[src/rtl/uart_pkg.sv]
// Shared UART types for the receive path.
package uart_pkg;

  localparam int unsigned UART_DATA_BITS = 8;

  typedef logic [UART_DATA_BITS-1:0] uart_byte_t;

endpackage

[src/rtl/uart_rx_fifo.sv]
// Receive byte FIFO between the UART receiver and the CPU bus: circular buffer, first-word fall-through.
// Optional overflow drop counter enabled by defining UART_RX_FIFO_DROP_CNT_EN.
module uart_rx_fifo
  import uart_pkg::*;
#(
  parameter int unsigned Depth           = 16,
  parameter int unsigned AlmostFullLevel = 12
) (
  input  logic                       i_clk,
  input  logic                       i_rst,
  input  logic                       i_in_valid,
  output logic                       o_in_ready,
  input  uart_byte_t                 i_in_bits,
  output logic                       o_out_valid,
  input  logic                       i_out_ready,
  output uart_byte_t                 o_out_bits,
  input  logic                       i_flush,
  output logic [$clog2(Depth+1)-1:0] o_level,
`ifdef UART_RX_FIFO_DROP_CNT_EN
  output logic [15:0]                o_drop_count,
`endif
  output logic                       o_almost_full
);

  localparam int unsigned PtrW   = $clog2(Depth);
  localparam int unsigned LevelW = $clog2(Depth + 1);

  uart_byte_t        mem [Depth];
  logic [PtrW-1:0]   wr_ptr;
  logic [PtrW-1:0]   rd_ptr;
  logic [LevelW-1:0] count;
  logic [LevelW-1:0] count_next;
  logic              out_valid_q;
  logic              not_full_q;
  logic              af_q;
  logic              push_c;
  logic              pop_c;

  assign pop_c = out_valid_q && i_out_ready;

`ifdef UART_RX_FIFO_DROP_CNT_EN
  logic [15:0] drop_cnt_q;
  logic        drop_c;

  // Always ready; a full FIFO only takes the byte if a pop frees a slot this cycle.
  assign o_in_ready   = 1'b1;
  assign push_c       = i_in_valid && (not_full_q || pop_c);
  assign drop_c       = i_in_valid && !not_full_q && !pop_c;
  assign o_drop_count = drop_cnt_q;

  always_ff @(posedge i_clk) begin
    if (i_rst || i_flush) begin
      drop_cnt_q <= '0;
    end else if (drop_c && (drop_cnt_q != 16'hFFFF)) begin
      drop_cnt_q <= drop_cnt_q + 16'd1;
    end
  end
`else
  assign o_in_ready = not_full_q;
  assign push_c     = i_in_valid && not_full_q;
`endif

  assign o_out_valid   = out_valid_q;
  assign o_out_bits    = mem[rd_ptr];
  assign o_level       = count;
  assign o_almost_full = af_q;

  // Next occupancy; flush wins over any concurrent push or pop.
  always_comb begin
    count_next = count;
    if (i_flush) begin
      count_next = '0;
    end else if (push_c && !pop_c) begin
      count_next = count + LevelW'(1);
    end else if (pop_c && !push_c) begin
      count_next = count - LevelW'(1);
    end
  end

  // Status flags are registered from the next occupancy so they track count exactly.
  always_ff @(posedge i_clk) begin
    if (i_rst) begin
      wr_ptr      <= '0;
      rd_ptr      <= '0;
      count       <= '0;
      out_valid_q <= 1'b0;
      not_full_q  <= 1'b1;
      af_q        <= (AlmostFullLevel == 0);
    end else begin
      count       <= count_next;
      out_valid_q <= (count_next != '0);
      not_full_q  <= (count_next != LevelW'(Depth));
      af_q        <= (count_next >= LevelW'(AlmostFullLevel));
      if (i_flush) begin
        wr_ptr <= '0;
        rd_ptr <= '0;
      end else begin
        if (push_c) wr_ptr <= wr_ptr + PtrW'(1);
        if (pop_c)  rd_ptr <= rd_ptr + PtrW'(1);
      end
    end
  end

  // Storage is not reset; occupancy alone decides what is valid.
  always_ff @(posedge i_clk) begin
    if (push_c && !i_flush && !i_rst) begin
      mem[wr_ptr] <= i_in_bits;
    end
  end

endmodule
[config.mk]
export PLATFORM = ihp-sg13g2
export DESIGN_NAME = uart_rx_fifo
export DESIGN_NICKNAME = d
export VERILOG_FILES = /design/src/rtl/uart_pkg.sv /design/src/rtl/uart_rx_fifo.sv
export SDC_FILE = /design/constraint.sdc
export NUM_CORES = 1
export LEC_CHECK = 0
export CORE_MARGIN = 25
export CORE_UTILIZATION = 47
export DETAILED_ROUTE_END_ITERATION = 12
export DONT_BUFFER_PORTS = 1
export GPL_TIMING_DRIVEN = 0
export PLACE_DENSITY = 0.72
export SYNTH_ARGS = -nofsm -noshare
export SYNTH_HDL_FRONTEND = slang
export SYNTH_SLANG_ARGS = --single-unit
[constraint.sdc]
create_clock -name i_clk -period 1.2 [get_ports i_clk]
set_input_delay 0.12 -clock i_clk [delete_from_list [all_inputs] [get_ports i_clk]]
set_output_delay 0.12 -clock i_clk [all_outputs]
set_load 0.01 [all_outputs]
==> impl_metrics.toml, run 1 <==
[outcome]
status = "finished with violations"
failed_checks = "fanout limit, setup timing"

[timing]
hold_violations = 0
tns_ns = -1.536
hold_slack_ns = 0.02144
drv_fanout = 1
fmax_ghz = 0.7039
worst_pin_slew_ns = 0.2518
drv_slew = 0
finClkSkew_ns = 0.01190
setup_violations = 8
slew_headroom = 0.8996
fin_ws_ns = -0.2206
finalCritPeriodShare = 1.184
rsz0062_at_grt = "yes"
fin_crit_ns = 1.421

[setup_path]
path_common_cell = "buf_16"
critical_path_required_ns = 1.08
slowest_delay_ns = 0.21
crit_path_top_delay_cell = "mux4_1"
r2r_start = "o_in_ready"
path_cells = "buf_8 -> buf_16 -> buf_16 -> buf_2 -> mux4_1 -> a22oi_1 -> nand2_2"
critPathMaxFanout = 8
arrival_ns = 1.30
cp-start-kind = "flip-flop"
worstSetupEndpointType = "output port"
critical_path_class = "reg2out"

[cts]
cts_buffers = 49
clk_latency_ns = 0.38
clock_sink_count = 148
clockBufferDepth = 3
cts_root_buf = "buf_8"
htreeDepth = 5
cts_tree = "done"
clkTransAtPathRegs_ns = 0.03

[grt]
grt_max_degree = 17
grt_usage = 0.06870
overflow = 0
antenna_found_initial = 0
grt_pass1_vias = 4879
grt_pass1_wl_um = 34980

[floorplanning]
core_area_um2 = 26600
fp.dieH_um = 214.3
n_tap_cell = 0
top_level_ports = 29
initial_core_util = 0.4767
die_area_um2 = 45910
die_w_um = 214.3
core.rowCount = 43

[finish]
seq_area_um2 = 7258
final_cell_mix = "148 x tiehi, 144 x dfrbpq_1, 131 x mux2_1, 53 x buf_8, 46 x buf_1"
diodes = 0
multiInputGateArea_um2 = 4937
fin_util = 0.6067
drive_gt1_frac = 0.1658
fin_nets = 745
fillers = 1226
syn_to_final_growth_pct = 27.27
layout_commonest_cell = "tiehi"

[yosys]
yosysWarningCount = 1
syn-cell-area_um2 = 12680
ys_dominant_reg_cell = "dfrbpq_1"
synth_cell_types = 31
netlist_instances = 497
synth_seq_area_share = 0.5717
ys_ff_latch = 148
syn_area_per_cell_um2 = 25.52

[drt]
ant_nets = 0
via_count = 4283
drt_iter0_markers = 165
detail_route.wl_per_cell_um = 30.62
via_per_inst = 5.772
drt_wl_total_um = 22720
drt_first_pass_iters = 4
drc = 0

[pwr]
p_leak_nw = 788.8
ir_drop_v = 0.01330
finalPower_mw = 13.14
power.density_nw_per_um2 = 814.2

[hold_path]
worstHoldStart = "i_in_valid"
min_path_type = "in2reg"

[place]
dp_slack_ns = -0.4764
dp_hpwl_um = 16270
portBuffers = 0
place.gp.congestion = 0.4894

[job]
cap_violations = 0
## metrics by stage
step / instances / cell area [um^2]
after floorplan: 644 / 13750
after global placement: 644 / 13750
after detailed placement: 663 / 13890
after CTS: 734 / 15990
after global routing: 742 / 16140
final: 742 / 16140
## flip-flops by register name, indices dropped and copies added (netlist names), named ones only
register       count
mem              128
o_almost_full      1
o_in_ready         1
o_level            5
o_out_valid        1
rd_ptr             4
wr_ptr             4
## worst max-delay path, delay by kind of cell, from the launching register on
kind,cells,cell delay (ns)
mux,1,0.21
simple gates,1,0.10
compound gates,1,0.11
flops,1,0.19
buf+inv,4,0.32
## power breakdown
part / internal [mW] / switching, mW
combinational: 0.226 / 0.268
sequential: 6.87 / 0.0560
clock: 3.98 / 1.74
## per-layer routing
layer | vias to the layer above | global-route usage | wire length [um] | share of wire
Metal3 | 53 | 0.1100 | 10030 | 0.44
Metal2 | 1947 | 0.1679 | 12210 | 0.54
Metal1 | 2283 | - | - | -
Metal4 | 0 | 0.003278 | 484 | 0.021
Metal5 | - | 0 | 0 | 0
## cells by family (layout without fill, tap and decap cells)
kind of cell / after synthesis / count (layout) / share of synthesized area
simple gates: 92 / 92 / 0.06524
xor+xnor: 11 / 11 / 0.01259
other cells: 1 / 148 / 0.0005723
mux: 163 / 163 / 0.2836
buf+inv: 58 / 156 / 0.04607
flops: 148 / 148 / 0.5717
compound gates: 24 / 24 / 0.02026
## layout make-up
class | count | area share
Buffer | 54 | 0.04800
Clock buffer | 49 | 0.09319
Clock inverter | 12 | 0.004047
Inverter | 3 | 0.001012
Multi-Input combinational cell | 290 | 0.3059
Sequential cell | 148 | 0.4496
Tie cell | 148 | 0.06655
Timing Repair Buffer | 38 | 0.03170
## final timing paths
kind	end	slack (ns)	cells after the start
worst max-delay path	o_out_bits[3]	-0.22	7
worst min-delay path	o_level[1]	0.02	4
worst max register to register	mem[2][3]	0.03	8
worst min register to register	mem[6][5]	0.32	1
## synthesized netlist by cell type (3+ instances only)
cell type	n	share of area
nand2_1	21	0.012
nor2b_1	7	0.0050
buf_2	6	0.0043
nand4_1	7	0.0060
and3_1	4	0.0040
dfrbpq_1	148	0.57
mux4_1	32	0.096
xnor2_1	4	0.0046
buf_1	31	0.018
inv_1	3	0.0013
mux2_1	131	0.19
nand2b_1	3	0.0021
or3_1	3	0.0030
xor2_1	7	0.0080
nor2_1	26	0.015
nand3_1	5	0.0036
nor3_1	4	0.0029
buf_8	3	0.0056
o21ai_1	3	0.0021
and2_1	3	0.0021
a22oi_1	18	0.015
buf_4	15	0.017
## repair_timing
action                                  4_1_cts  5_1_grt
pin swaps                                    10       16
endpoints found under the setup margin      138      120
setup buffers                                 9        9
hold buffers                                  2        0
gates resized for setup                      65       21
hold endpoints to repair                      1        0
Power figures use the tool's default switching activity.
==> inputs of run 2 (changes only) <==
Settings changed: BUFFER_PORTS_ARGS from default to -buffer_cell sg13g2_buf_2, DONT_BUFFER_PORTS 1 to default, PLACE_DENSITY 0.72 to 0.73, SETUP_SLACK_MARGIN from default to 0.4.
==> impl_metrics.toml, run 2 (synthesis results as in run 1) <==
[setup_path]
r2r_start = "o_in_ready"
ff2ff_path_depth = 9
r2r-end = "mem[12][2]"
critical_path_required_ns = 1.08
critPathMaxFanout = 8
cp-start-kind = "flip-flop"
critical_path_class = "reg2out"
arrival_ns = 1.34
cp-endpoint = "o_out_bits[3]"
worstSetupEndpointType = "output port"
worst-r2r-setup-slack_ns = -0.11

[outcome]
failed_checks = "fanout limit, setup timing"
status = "finished with violations"

[drt]
drt_first_pass_iters = 4
wl_metal2_um = 13800
wl_metal4_um = 220
wl_metal3_um = 9852
detail_route.wl_per_cell_um = 30.14
drt_iter0_markers = 208
drc = 0
via_per_inst = 5.707
topRoutingLayerUsed = "Metal4"
via_count = 4520
drt_wl_total_um = 23870
ant_nets = 0

[timing]
worst_pin_slew_ns = 0.4456
hold_slack_ns = 0.02770
fmax_ghz = 0.6849
fin_ws_ns = -0.2601
fin_crit_ns = 1.460
rsz0062_at_grt = "yes"
tns_ns = -4.334
slew_headroom = 0.8223
hold_violations = 0
finClkSkew_ns = 0.01868
drv_slew = 0
setup_violations = 59
drv_fanout = 1
finalCritPeriodShare = 1.217

[grt]
grt_usage = 0.07068
grt_pass1_vias = 4870
grt_pass1_wl_um = 36370
antenna_found_initial = 0
grt_max_degree = 17
overflow = 0

[finish]
top_register = "mem"
largest_register_ffs = 128
fillers = 1185
multiInputGateArea_um2 = 4964
layout_commonest_cell = "tiehi"
syn_to_final_growth_pct = 33.96
drive_gt1_frac = 0.2121
final_cell_mix = "148 x tiehi, 144 x dfrbpq_1, 131 x mux2_1, 66 x buf_8, 57 x buf_1"
diodes = 0
seq_area_um2 = 7258
final_area_um2 = 16990
fin_nets = 794

[cts]
clk_latency_ns = 0.38
cts_root_buf = "buf_8"
htreeDepth = 5
clock_sink_count = 148
clockBufferDepth = 3
cts_buffers = 49
cts_tree = "done"
clkTransAtPathRegs_ns = 0.02

[pwr]
p_leak_nw = 752.0
ir_drop_v = 0.01675
finalPower_mw = 13.30
power.density_nw_per_um2 = 782.7

[floorplanning]
die_w_um = 214.3
core.rowCount = 43
initial_core_util = 0.4767
die_area_um2 = 45910
n_tap_cell = 0
core_area_um2 = 26600
top_level_ports = 29
fp.dieH_um = 214.3

[job]
cap_violations = 0

[hold_path]
min_path_type = "in2reg"
min_path_cells = 2

[place]
place.gp.congestion = 0.4690
dp_hpwl_um = 16690
placed_area_um2 = 14290
portBuffers = 20
[run 2: changes by cell type in the layout (fill, tap and decap cells not counted), sizes merged]
cell	change
buf	+48
dlygate4sd3	+2
[run 2: per-layer routing]
metal   up-vias  global-route usage
Metal1     2384                   -
Metal2     2081              0.1820
Metal3       55              0.1085
Metal4        0                   0
Metal5        -                   0
[run 2: worst max-delay path, stage by stage, from the launching register on]
cell and delay, ns:
dfrbpq_1 0.18, buf_8 0.10, buf_16 0.07, buf_16 0.08, mux4_1 0.22, a22oi_1 0.14
nand2_2 0.07, buf_2 0.09
[run 2: power by group]
group,internal (mW),switching (mW)
clock,3.99,1.78
sequential,6.87,0.0513
combinational,0.315,0.293
total,11.2,2.12
[run 2: how the worst min path moves through the flow]
stage	from	end	slack [ns]
after global routing	i_in_bits[2]	mem[5][2]	0.008
after CTS	i_in_bits[5]	mem[2][5]	0.007
after global placement	mem[11][1]	mem[11][1]	0.31
after detailed placement	mem[10][6]	mem[10][6]	0.31
after floorplan	i_rst	o_almost_full	0.27
final	i_in_bits[6]	mem[9][6]	0.03
[run 2: layout make-up]
cell class / count / area share
Sequential cell: 148 / 0.4272
Multi-Input combinational cell: 290 / 0.2922
Clock buffer: 50 / 0.08896
Timing Repair Buffer: 86 / 0.07027
Tie cell: 148 / 0.06322
Buffer: 55 / 0.05340
Clock inverter: 12 / 0.003845
Inverter: 3 / 0.0009611
[run 2: timing repair]
action / 4_1_cts / 5_1_grt
hold buffers: 0 / 4
setup buffers: 26 / 17
gates resized for setup: 77 / 24
setup endpoints to repair: 155 / 157
hold endpoints to repair: 0 / 7
pin swaps: 25 / 18
[run 2: metrics by stage]
| stage | instances | worst slack (ns) | utilization |
|---|---|---|---|
| 2_1_floorplan | 644 | 0.1166 | - |
| 3_3_place_gp | 664 | -0.1164 | 0.5320 |
| 3_5_place_dp | 683 | -0.3728 | 0.5372 |
| 4_1_cts | 771 | -0.3092 | 0.6263 |
| 5_1_grt | 792 | -0.3985 | 0.6386 |
| 6_report | 792 | -0.2601 | 0.6386 |
